$ cat src/rtl/uart_tx_scheduler_pkg.sv
// Shared definitions for the UART transmit scheduler: FSM encoding and
// peripheral control/status register bit positions.
package uart_tx_scheduler_pkg;

  typedef enum logic [2:0] {
    ST_IDLE     = 3'd0,
    ST_WR_DATA  = 3'd1,
    ST_WR_GO    = 3'd2,
    ST_WR_CLR   = 3'd3,
    ST_SETTLE   = 3'd4,
    ST_POLL     = 3'd5
  } state_e;

  localparam int CTRL_RX_ACK_BIT  = 0;
  localparam int CTRL_LED_BIT     = 2;
  localparam int CTRL_TX_WR_BIT   = 3;
  localparam int STAT_TX_BUSY_BIT = 9;

  // rx_ack is never asserted by this block; only tx_wr and led are driven.
  function automatic logic [7:0] ctrl_word(input logic tx_wr, input logic led);
    logic [7:0] w;
    w                  = '0;
    w[CTRL_RX_ACK_BIT] = 1'b0;
    w[CTRL_LED_BIT]    = led;
    w[CTRL_TX_WR_BIT]  = tx_wr;
    return w;
  endfunction

endpackage

$ cat src/rtl/uart_tx_scheduler_rr_arb2.sv
// Two-way round-robin arbiter with a one-hot grant; the requester that did
// not win last time takes a tie. After reset req0 takes a tie.
module rr_arb2 (
  input  logic       clk,
  input  logic       rst,
  input  logic [1:0] req_i,
  input  logic       advance_i,
  output logic [1:0] gnt_o
);

  logic prio_q;  // 1: req1 wins the next tie

  always_comb begin
    gnt_o = req_i;
    if (&req_i) gnt_o = prio_q ? 2'b10 : 2'b01;
  end

  always_ff @(posedge clk) begin
    if (rst) begin
      prio_q <= 1'b0;
    end else if (advance_i) begin
      prio_q <= gnt_o[0];
    end
  end

endmodule

$ cat src/rtl/uart_tx_scheduler.sv
// Arbitrates two byte requesters onto a UART peripheral: data write, go/clear
// control writes, settle delay, then tx_busy polling with a timeout.
//
// state    | meaning
// IDLE     | waiting for a requester; grant and ready happen here
// WR_DATA  | write latched byte to TX_ADDR
// WR_GO    | write ctrl with tx_wr=1
// WR_CLR   | write ctrl with tx_wr=0
// SETTLE   | bus quiet for SETTLE_CYC cycles
// POLL     | read ctrl/status until tx_busy clears or poll budget runs out
module uart_tx_scheduler
  import uart_tx_scheduler_pkg::*;
#(
  parameter logic [4:0] TX_ADDR     = 5'h08,
  parameter logic [4:0] CTRL_ADDR   = 5'h10,
  parameter int         SETTLE_CYC  = 2,
  parameter int         TIMEOUT_CYC = 65535
) (
  input  logic        clk,
  input  logic        rst,
  input  logic        req0_valid,
  input  logic        req1_valid,
  input  logic [7:0]  req0_data,
  input  logic [7:0]  req1_data,
  output logic        req0_ready,
  output logic        req1_ready,
  input  logic        led_cfg,
  output logic        bus_cs,
  output logic        bus_wr,
  output logic [4:0]  bus_addr,
  output logic [7:0]  bus_wdata,
  input  logic [31:0] bus_rdata,
  output logic        busy,
  output logic        grant_id,
  output logic        timeout_err
);

  localparam int SW = (SETTLE_CYC > 1) ? $clog2(SETTLE_CYC) : 1;
  localparam int TW = $clog2(TIMEOUT_CYC + 1);
  localparam logic [SW-1:0] SETTLE_LOAD = SW'((SETTLE_CYC > 0) ? SETTLE_CYC - 1 : 0);
  localparam logic [TW-1:0] POLL_LIMIT  = TW'(TIMEOUT_CYC);

  state_e        state_q;
  logic          cs_q, wr_q, busy_q, grant_id_q, timeout_q;
  logic [4:0]    addr_q;
  logic [7:0]    wdata_q;
  logic [SW-1:0] settle_q;
  logic [TW-1:0] poll_q, poll_d;
  logic [1:0]    gnt;
  logic          grant_fire;
  logic [7:0]    win_data;
  logic          unused_rdata;

  rr_arb2 u_arb (
    .clk       (clk),
    .rst       (rst),
    .req_i     ({req1_valid, req0_valid}),
    .advance_i (grant_fire),
    .gnt_o     (gnt)
  );

  assign grant_fire = (state_q == ST_IDLE) && (|gnt);
  assign req0_ready = grant_fire & gnt[0];
  assign req1_ready = grant_fire & gnt[1];
  assign win_data   = gnt[1] ? req1_data : req0_data;
  assign poll_d     = poll_q + TW'(1);

  assign unused_rdata = ^{bus_rdata[31:STAT_TX_BUSY_BIT+1], bus_rdata[STAT_TX_BUSY_BIT-1:0]};

  // Bus outputs are registered for the state being entered, so they line up
  // with state_q during the access cycle.
  always_ff @(posedge clk) begin
    if (rst) begin
      state_q    <= ST_IDLE;
      cs_q       <= 1'b0;
      wr_q       <= 1'b0;
      addr_q     <= '0;
      wdata_q    <= '0;
      busy_q     <= 1'b0;
      grant_id_q <= 1'b0;
      timeout_q  <= 1'b0;
      settle_q   <= '0;
      poll_q     <= '0;
    end else begin
      cs_q    <= 1'b0;
      wr_q    <= 1'b0;
      addr_q  <= '0;
      wdata_q <= '0;
      case (state_q)
        ST_IDLE: begin
          if (grant_fire) begin
            state_q    <= ST_WR_DATA;
            busy_q     <= 1'b1;
            grant_id_q <= gnt[1];
            cs_q       <= 1'b1;
            wr_q       <= 1'b1;
            addr_q     <= TX_ADDR;
            wdata_q    <= win_data;
          end
        end
        ST_WR_DATA: begin
          state_q <= ST_WR_GO;
          cs_q    <= 1'b1;
          wr_q    <= 1'b1;
          addr_q  <= CTRL_ADDR;
          wdata_q <= ctrl_word(1'b1, led_cfg);
        end
        ST_WR_GO: begin
          state_q <= ST_WR_CLR;
          cs_q    <= 1'b1;
          wr_q    <= 1'b1;
          addr_q  <= CTRL_ADDR;
          wdata_q <= ctrl_word(1'b0, led_cfg);
        end
        ST_WR_CLR: begin
          poll_q   <= '0;
          settle_q <= SETTLE_LOAD;
          if (SETTLE_CYC == 0) begin
            state_q <= ST_POLL;
            cs_q    <= 1'b1;
            addr_q  <= CTRL_ADDR;
          end else begin
            state_q <= ST_SETTLE;
          end
        end
        ST_SETTLE: begin
          if (settle_q == '0) begin
            state_q <= ST_POLL;
            cs_q    <= 1'b1;
            addr_q  <= CTRL_ADDR;
          end else begin
            settle_q <= settle_q - SW'(1);
          end
        end
        ST_POLL: begin
          poll_q <= poll_d;
          if (!bus_rdata[STAT_TX_BUSY_BIT]) begin
            state_q <= ST_IDLE;
            busy_q  <= 1'b0;
          end else if (poll_d == POLL_LIMIT) begin
            state_q   <= ST_IDLE;
            busy_q    <= 1'b0;
            timeout_q <= 1'b1;
          end else begin
            cs_q   <= 1'b1;
            addr_q <= CTRL_ADDR;
          end
        end
        default: state_q <= ST_IDLE;
      endcase
    end
  end

  assign bus_cs      = cs_q;
  assign bus_wr      = wr_q;
  assign bus_addr    = addr_q;
  assign bus_wdata   = wdata_q;
  assign busy        = busy_q;
  assign grant_id    = grant_id_q;
  assign timeout_err = timeout_q;

endmodule

$ cat config.mk
export PLATFORM = ihp-sg13g2
export DESIGN_NAME = uart_tx_scheduler
export DESIGN_NICKNAME = d
export VERILOG_FILES = /design/src/rtl/uart_tx_scheduler_pkg.sv /design/src/rtl/uart_tx_scheduler_rr_arb2.sv /design/src/rtl/uart_tx_scheduler.sv
export SDC_FILE = /design/constraint.sdc
export NUM_CORES = 1
export LEC_CHECK = 0
export ABC_AREA = 1
export BUFFER_PORTS_ARGS = -buffer_cell sg13g2_buf_2
export CORE_MARGIN = 22
export CORE_UTILIZATION = 33
export DETAILED_ROUTE_END_ITERATION = 12
export REMOVE_ABC_BUFFERS = 1
export SKIP_CTS_REPAIR_TIMING = 1
export SLEW_MARGIN = 20
export SYNTH_ARGS = -nofsm -noshare
export SYNTH_HDL_FRONTEND = slang
export SYNTH_SLANG_ARGS = --single-unit
export TNS_END_PERCENT = 100
$ cat constraint.sdc
create_clock -name clk -period 1.7 [get_ports clk]
set_input_delay 0.085 -clock clk [delete_from_list [all_inputs] [get_ports clk]]
set_output_delay 0.085 -clock clk [all_outputs]
set_load 0.01 [all_outputs]
==> impl_metrics.toml, run 1 <==
[timing]
fin_skew_ns = 0.00557
setup_slack_ns = 0.0799
setup_viol = 0
period_share = 0.953
hold_viol_final = 0
rsz0062_at_grt = "true"
slew_viol_final = 0
hold_slack_ns = 0.0338
drv_fanout = 0
period_needed_ns = 1.62
tightestPinTransition_ns = 0.210
fin_tns_setup_ns = 0
slew_headroom = 0.916
fmax_mhz = 617

[setup_path]
max_stage_delay_ns = 0.21
cp_cell_sequence = "nand2_2, nor3_2, nand3_1, nor3_2, nand3_1, nand2_1, nand2_2, nor2_2, nor2b_2, nand3_1, nand2_2, nand2b_2, nand2_2, nand2_2"
required_ns = 1.81
crit_type = "flip-flop to flip-flop"
slowest_stage = "dfrbpq_2"
start_kind = "flip-flop"
crit_path_end_kind = "flip-flop"
cp.buffers_inverters = 0
cpLargestDelayFamily = "simple AND/OR/NAND/NOR gates"
path_common_cell = "nand2_2"
cp_data_arrival_time_ns = 1.73
path_max_fanout = 5

[yosys]
ys_seq_area_frac = 0.506
yosysWarnings = 1
yosysTopAreaCellShare = 0.506
yosys-top-cells-area = "dfrbpq_1 51%, nand2_1 9.6%, a21oi_1 8.1%"
syn_inst = 244
synth_area_mm2 = 0.00349
ys_ff_latch = 36
synth.avg_cell_area_um2 = 14.3
synth_cell_types = 23
synth_top_cell_by_area = "dfrbpq_1"

[detailed_routing]
firstDrtPassIters = 4
ant_nets = 0
drtIter0Drc = 80
vias = 1732
drc = 0
viasPerCell = 5.09
wl_per_cell_um = 18.9
wl_mm = 6.44

[placement]
placed_cells = 322
place.gp.congestion = 0.567
place_ws_ns = 0.0894
port_buffers = 38
dp_hpwl_mm = 5.12

[clock_tree]
cts_root_buf = "buf_4"
htreeDepth = 3
clk_pin_slew_worst_paths_ns = 0.04
clock_path_buffers = 2
cts_num_sinks = 36
clk_latency_ns = 0.23
numCtsBuffers = 9
cts_tree = "done"

[floorplanning]
dieArea_mm2 = 0.0215
rows = 27
ios = 73
core_mm2 = 0.0104
tapCellCount = 0
fp.dieW_um = 147
die_height_um = 147
initial_utilization = 0.334

[global_routing]
gr-usage-all-layers = 0.0433
grt-ovfl-total = 0
antenna_found_initial = 0
grt_pass1_wl_mm = 10.2
grt_pass1_vias = 1791
grt_max_degree = 9

[final_layout]
final_cell_mix = "45 x nand2_1, 38 x buf_2, 36 x inv_1, 36 x tiehi, 33 x dfrbpq_1"
stdcell_count = 340
fin_nets = 391
fillers = 666
drive_gt1_frac = 0.200
diodes = 0
final_common_cell = "nand2_1"
areaGrowthSynthToFinish_pct = 24.1
multi_input_area_mm2 = 0.00147
regArea_mm2 = 0.00177

[pwr]
pwr_density_cell_mw_per_mm2 = 424
p_total_w = 0.00184
peakVddDrop_uv = 5200
power.leakage_nw = 395

[job]
maxCapViolCount = 0

[run_status]
status = "completed"

[hold_path]
hp-class = "input pin to flip-flop"
## power breakdown
group	switching (W)	internal, W
combinational	0.000119	0.0000783
sequential	0.0000171	0.00122
clock	0.000203	0.000201
## final timing paths
check	startpoint	endpoint	slack, ns	depth (start not counted)
max	poll_q[0]$_SDFFE_PP0P_	bus_cs$_SDFF_PP0_	0.08	14
min	req0_data[6]	bus_wdata[6]$_SDFF_PP0_	0.03	3
max reg2reg	poll_q[0]$_SDFFE_PP0P_	bus_cs$_SDFF_PP0_	0.08	14
min reg2reg	poll_q[8]$_SDFFE_PP0P_	poll_q[8]$_SDFFE_PP0P_	0.31	2
## metal layers
layer | wire, um | GRT usage | vias up | share of wire
Metal1 | - | - | 972 | -
Metal2 | 3230 | 0.101 | 742 | 0.50
Metal3 | 3100 | 0.0747 | 18 | 0.48
Metal4 | 115 | 0 | 0 | 0.018
Metal5 | 0 | 0 | - | 0
## cell usage after synthesis
library cell and count:
nor2_1 21, dfrbpq_1 36, nor2b_2 2, nor2b_1 2, a21oi_1 31, o21ai_1 7, a22oi_1 4, nand2_1 46
inv_1 33, nand2b_1 4, and3_1 1, nand2_2 7, tielo 1, and2_1 1, buf_1 9, nand4_1 4
nor3_1 6, tiehi 1, nand3_1 19, nor3_2 5, a221oi_1 2, nand2b_2 1, xor2_1 1
## sequential cells by signal, summed over array words and instances, names as in the netlist, 2 cells and up
signal / flops
bus_addr: 2
bus_wdata: 8
poll_q: 16
state_q: 3
## layout make-up
cell class,count,area share
Sequential cell,36,0.409
Multi-Input combinational cell,164,0.340
Timing Repair Buffer,55,0.108
Tie cell,39,0.0655
Inverter,33,0.0420
Clock buffer,9,0.0302
Clock inverter,4,0.00504
## tightest hold or removal path, delay by kind of cell
kind / cells / cell delay (ns)
buf+inv: 1 / 0.06
compound gates: 1 / 0.05
simple gates: 1 / 0.03
## cells by family (layout without fill, tap and decap cells)
logic type,after synthesis,after routing,synth area share
compound gates,44,44,0.120
xor+xnor,1,1,0.00416
buf+inv,42,101,0.0703
flops,36,36,0.506
other cells,2,39,0.00416
simple gates,119,119,0.296
## stage by stage
step	utilization	cell area, um^2
3_3_place_gp	0.395	4120
6_report	0.414	4320
2_1_floorplan	-	3690
3_5_place_dp	0.395	4120
4_1_cts	0.409	4270
5_1_grt	0.414	4320
Note: power is estimated with default switching activity, not from simulation.
==> run 2, diff against run 1 <==
--- a/config.mk
+++ b/config.mk
@@ -8,8 +8,9 @@
 export ABC_AREA = 1
 export BUFFER_PORTS_ARGS = -buffer_cell sg13g2_buf_2
 export CORE_MARGIN = 22
-export CORE_UTILIZATION = 33
+export CORE_UTILIZATION = 51
 export DETAILED_ROUTE_END_ITERATION = 12
+export PLACE_DENSITY = 0.81
 export REMOVE_ABC_BUFFERS = 1
 export SKIP_CTS_REPAIR_TIMING = 1
 export SLEW_MARGIN = 20
==> run 2 against run 1 <==
  * Critical path depth unchanged
  * Maximum frequency fell by 0.82%
  * Sequential cell count stayed put
  * Sequential power barely moved
  * Wire length rose by 4.5%
  * Power shrank 0.44%
  * Non-clock buffer count increased by 3
  * Sequential share of layout area is 0.15 points lower
==> impl_metrics.toml, run 2 (synthesis results as in run 1) <==
[final_layout]
areaGrowthSynthToFinish_pct = 24.5
final_area_mm2 = 0.00434
utilization = 0.662
largest_reg_flops = 16
drive_gt1_frac = 0.195
final_common_cell = "nand2_1"
fillers = 330
multi_input_area_mm2 = 0.00146
stdcell_count = 343
regMostFlops = "poll_q"
fin_nets = 394
final_cell_mix = "46 x nand2_1, 39 x buf_2, 36 x inv_1, 36 x tiehi, 33 x dfrbpq_1"
regArea_mm2 = 0.00177
diodes = 0

[floorplanning]
rows = 21
tapCellCount = 0
ios = 73
dieArea_mm2 = 0.0160
initial_utilization = 0.532
core_mm2 = 0.00655
die_height_um = 127
fp.dieW_um = 127

[pwr]
seqPwrFrac = 0.676
p_int_w = 0.00150
switchingPower_w = 0.000332
power.leakage_nw = 157
p_sw_frac = 0.181
pwr-share-comb = 0.108
peakVddDrop_uv = 2310
p_clk_frac = 0.215
pwr_density_cell_mw_per_mm2 = 421

[global_routing]
grt_max_degree = 9
gr-usage-all-layers = 0.0587
grt-ovfl-total = 0
grt_pass1_vias = 1726
grt_pass1_wl_mm = 10.2
antenna_found_initial = 0

[timing]
fin_skew_ns = 0.00428
setup_viol = 0
period_needed_ns = 1.63
hold_viol_final = 0
fmax_mhz = 612
slew_headroom = 0.871
tightestPinTransition_ns = 0.322
drv_fanout = 0
period_share = 0.961
slew_viol_final = 0
rsz0062_at_grt = "true"

[clock_tree]
cts_num_sinks = 36
clock_path_buffers = 2
htreeDepth = 3
numCtsBuffers = 9
clk_latency_ns = 0.22
cts_root_buf = "buf_4"
cts_tree = "done"
clk_pin_slew_worst_paths_ns = 0.04

[setup_path]
path_max_fanout = 6
slowest_stage = "dfrbpq_2"
cp_data_arrival_time_ns = 1.74
cp_cell_sequence = "nand2_2, nor3_2, nand3_1, nor3_2, nand3_1, nand2_1, nand2_1, nor2_1, nor2b_2, nand3_1, nand2_2, nand2b_2, nand2_2, nand2_2"
path_common_cell = "nand2_2"
crit_type = "flip-flop to flip-flop"
max_stage_delay_ns = 0.22
start_kind = "flip-flop"
required_ns = 1.81
crit_path_end_kind = "flip-flop"

[detailed_routing]
vias = 1790
wl_per_cell_um = 19.6
drc = 0
firstDrtPassIters = 4
ant_nets = 0
viasPerCell = 5.22
drtIter0Drc = 78
wl_mm = 6.73

[placement]
placed_cells = 321
place_area_mm2 = 0.00412
dp_hpwl_mm = 5.23
port_buffers = 38
place.gp.congestion = 0.530

[job]
maxCapViolCount = 0

[run_status]
status = "completed"

[hold_path]
hp-class = "input pin to flip-flop"
## run 2: cell types whose count changed in the layout (fill, tap and decap cells not counted), sizes merged
| cell | change |
|---|---|
| buf | +3 |
## run 2: routing by layer
layer,wire length (um),global-route usage,vias up,share of wire
Metal1,-,-,974,-
Metal2,3750,0.155,772,0.56
Metal3,2750,0.0867,44,0.41
Metal4,226,0.00178,0,0.034
Metal5,0,0,-,0
## run 2: metrics by stage
step	setup WS (ns)	hold WS (ns)	setup TNS (ns)	total power (W)
final	0.0665	0.0322	0	0.00183
after global routing	-0.0923	0.0178	-0.356	0.00190
after CTS	0.0549	0.0220	0	0.00184
after detailed placement	0.0663	0.264	0	0.00145
after global placement	0.119	0.261	0	0.00144
after floorplan	0.207	0.138	0	0.00135
## run 2: final timing paths
path,cells past startpoint,end,from,slack [ns]
worst min-delay path,2,bus_wr$_SDFF_PP0_,rst,0.03
worst max-delay path,14,bus_cs$_SDFF_PP0_,poll_q[0]$_SDFFE_PP0P_,0.07
worst min register to register,2,timeout_err$_SDFFE_PP0P_,timeout_err$_SDFFE_PP0P_,0.31
worst max register to register,14,bus_cs$_SDFF_PP0_,poll_q[0]$_SDFFE_PP0P_,0.07
## run 2: worst max-delay path: cells and delay by family (launching register included)
family / cells / cell delay [ns]
flip-flops: 1 / 0.22
AND/OR/NAND/NOR: 14 / 1.31
## run 2: final cells by class
cell class,instances,area share
clock buffer,9,0.0301
sequential,36,0.408
inverter,33,0.0418
clock inverter,4,0.00502
multi-input combinational,164,0.337
timing repair buffer,58,0.113
tie,39,0.0652
## run 2: power by group through the flow
| stage | Sequential, W | Clock (W) | Combinational [W] |
|---|---|---|---|
| 4_1_cts | 0.00123 | 0.000406 | 0.000199 |
| 2_1_floorplan | 0.00125 | 0 | 0.000101 |
| 3_5_place_dp | 0.00125 | 0 | 0.000198 |
| 3_3_place_gp | 0.00125 | 0 | 0.000195 |
| 6_report | 0.00124 | 0.000394 | 0.000198 |
| 5_1_grt | 0.00124 | 0.000439 | 0.000223 |
==> run 3, diff against run 2 <==
--- a/config.mk
+++ b/config.mk
@@ -10,6 +10,7 @@
 export CORE_MARGIN = 22
 export CORE_UTILIZATION = 51
 export DETAILED_ROUTE_END_ITERATION = 12
+export MAX_ROUTING_LAYER = Metal4
 export PLACE_DENSITY = 0.81
 export REMOVE_ABC_BUFFERS = 1
 export SKIP_CTS_REPAIR_TIMING = 1
==> constraint.sdc (replaced) <==
create_clock -name clk -period 1.6 [get_ports clk]
set_input_delay 0.08 -clock clk [delete_from_list [all_inputs] [get_ports clk]]
set_output_delay 0.08 -clock clk [all_outputs]
set_load 0.01 [all_outputs]
==> run 3 against run 2 <==
  * Clock skew up 0.0021 ns
  * Non-clock buffer count grew 5
  * Clock power increased by 6.6%
  * Register-to-register slack got worse by 0.07 ns
  * Critical endpoint unchanged
  * Combinational power is 8% higher
  * Final cell count increased by 1.5%
  * First-iteration DRC count up 49%
  * Via count is 0.56% lower
  * Utilization rose by 0.80 points
==> impl_metrics.toml, run 3 (synthesis results as in run 1) <==
[setup_path]
crit_path_start = "poll_q[1]$_SDFFE_PP0P_"
crit_path_end_kind = "flip-flop"
crit_type = "flip-flop to flip-flop"
cpLargestDelayFamily = "simple AND/OR/NAND/NOR gates"
required_ns = 1.71
cp.buffers_inverters = 0
path_max_fanout = 4
max_stage_delay_ns = 0.21
cp_cell_sequence = "nand2_2, nor3_2, nand3_1, nor3_2, nand3_1, nor3_2, nand3_1, nand2_1, nand3_1, nand2_2, nand2b_2, nand2_2, nand2_2"
cp_data_arrival_time_ns = 1.71
regToRegStartpoint = "poll_q[1]$_SDFFE_PP0P_"
slowest_stage = "dfrbpq_2"
start_kind = "flip-flop"

[timing]
period_share = 1.00
fin_skew_ns = 0.00642
tightestPinTransition_ns = 0.326
slew_viol_final = 0
hold_viol_final = 0
rsz0062_at_grt = "true"
fin_tns_setup_ns = 0
setup_viol = 0
period_needed_ns = 1.60
fmax_mhz = 625
slew_headroom = 0.870
hold_slack_ns = 0.0306
drv_fanout = 0

[final_layout]
final_cell_mix = "45 x nand2_1, 39 x buf_2, 36 x tiehi"
fin_nets = 399
drive_gt1_frac = 0.207
diodes = 0
final_common_cell = "nand2_1"
areaGrowthSynthToFinish_pct = 26.0
regMostFlops = "poll_q"
largest_reg_flops = 16

[global_routing]
grt_pass1_vias = 1777
antenna_found_initial = 0
gr-usage-all-layers = 0.0833
grt_pass1_wl_mm = 10.6
grt_max_degree = 9
grt-ovfl-total = 0

[hold_path]
hp-class = "input pin to flip-flop"
hp-start = "led_cfg"

[floorplanning]
dieArea_mm2 = 0.0160
core_mm2 = 0.00655
fp.dieW_um = 127
initial_utilization = 0.532
tapCellCount = 0
rows = 21
ios = 73
die_height_um = 127

[detailed_routing]
wl_per_cell_um = 19.2
vias = 1780
drtIter0Drc = 116
viasPerCell = 5.11
firstDrtPassIters = 4
drc = 0
ant_nets = 0
wl_mm = 6.70

[placement]
dp_hpwl_mm = 5.27
place.gp.congestion = 0.656
port_buffers = 38

[clock_tree]
cts_root_buf = "buf_4"
clk_latency_ns = 0.22
clk_pin_slew_worst_paths_ns = 0.04
htreeDepth = 3
numCtsBuffers = 9
cts_num_sinks = 36
clock_path_buffers = 2
cts_tree = "done"

[pwr]
pwr_density_cell_mw_per_mm2 = 443
peakVddDrop_uv = 2980
power.leakage_nw = 148

[job]
maxCapViolCount = 0

[run_status]
status = "completed"
-- run 3: changes by cell type in the layout (fill, tap and decap cells not counted), sizes merged --
| cell | before | now |
|---|---|---|
| buf | 67 | 72 |
-- run 3: cell type report --
class                           count  area, um^2
Clock buffer                        9         131
Inverter                           33         183
Clock inverter                      4        21.8
Tie cell                           39         283
Multi-Input combinational cell    164        1480
Timing Repair Buffer               63         528
Sequential cell                    36        1770
Fill cell                         365        2160
-- run 3: path summary, 6_finish.rpt --
| kind | to | slack [ns] | depth (start not counted) |
|---|---|---|---|
| worst max-delay path | bus_cs$_SDFF_PP0_ | 0.0006 | 13 |
| worst min-delay path | bus_wdata[2]$_SDFF_PP0_ | 0.03 | 3 |
| worst max register to register | bus_cs$_SDFF_PP0_ | 0.0006 | 13 |
| worst min register to register | poll_q[8]$_SDFFE_PP0P_ | 0.31 | 2 |
-- run 3: through the flow --
| step | setup WS [ns] | utilization | total power, W | area (um^2) | std cells |
|---|---|---|---|---|---|
| after floorplan | 0.107 | - | 0.00144 | 3690 | 272 |
| after global placement | 0.0729 | 0.632 | 0.00153 | 4140 | 325 |
| after detailed placement | -0.0290 | 0.632 | 0.00154 | 4140 | 325 |
| after CTS | -0.0477 | 0.656 | 0.00195 | 4300 | 338 |
| after global routing | -0.185 | 0.670 | 0.00202 | 4390 | 348 |
| final | 0.000590 | 0.670 | 0.00194 | 4390 | 348 |
-- run 3: tightest hold or removal path, stage by stage --
cell     delay (ns)
buf_2          0.06
nand2_1        0.04
a21oi_1        0.05
-- run 3: metal layers --
layer / vias up / routed length (um) / global-route usage
Metal4: 0 / 134 / 0
Metal2: 765 / 3820 / 0.164
Metal3: 29 / 2740 / 0.0850
Metal1: 986 / - / -
Metal5: - / 0 / -
-- run 3: report_power, final --
group          switching (W)  total [W]  internal, W
registers          0.0000175    0.00131      0.00129
logic               0.000129   0.000213    0.0000839
clock network       0.000207   0.000420     0.000213
total               0.000353    0.00194      0.00159
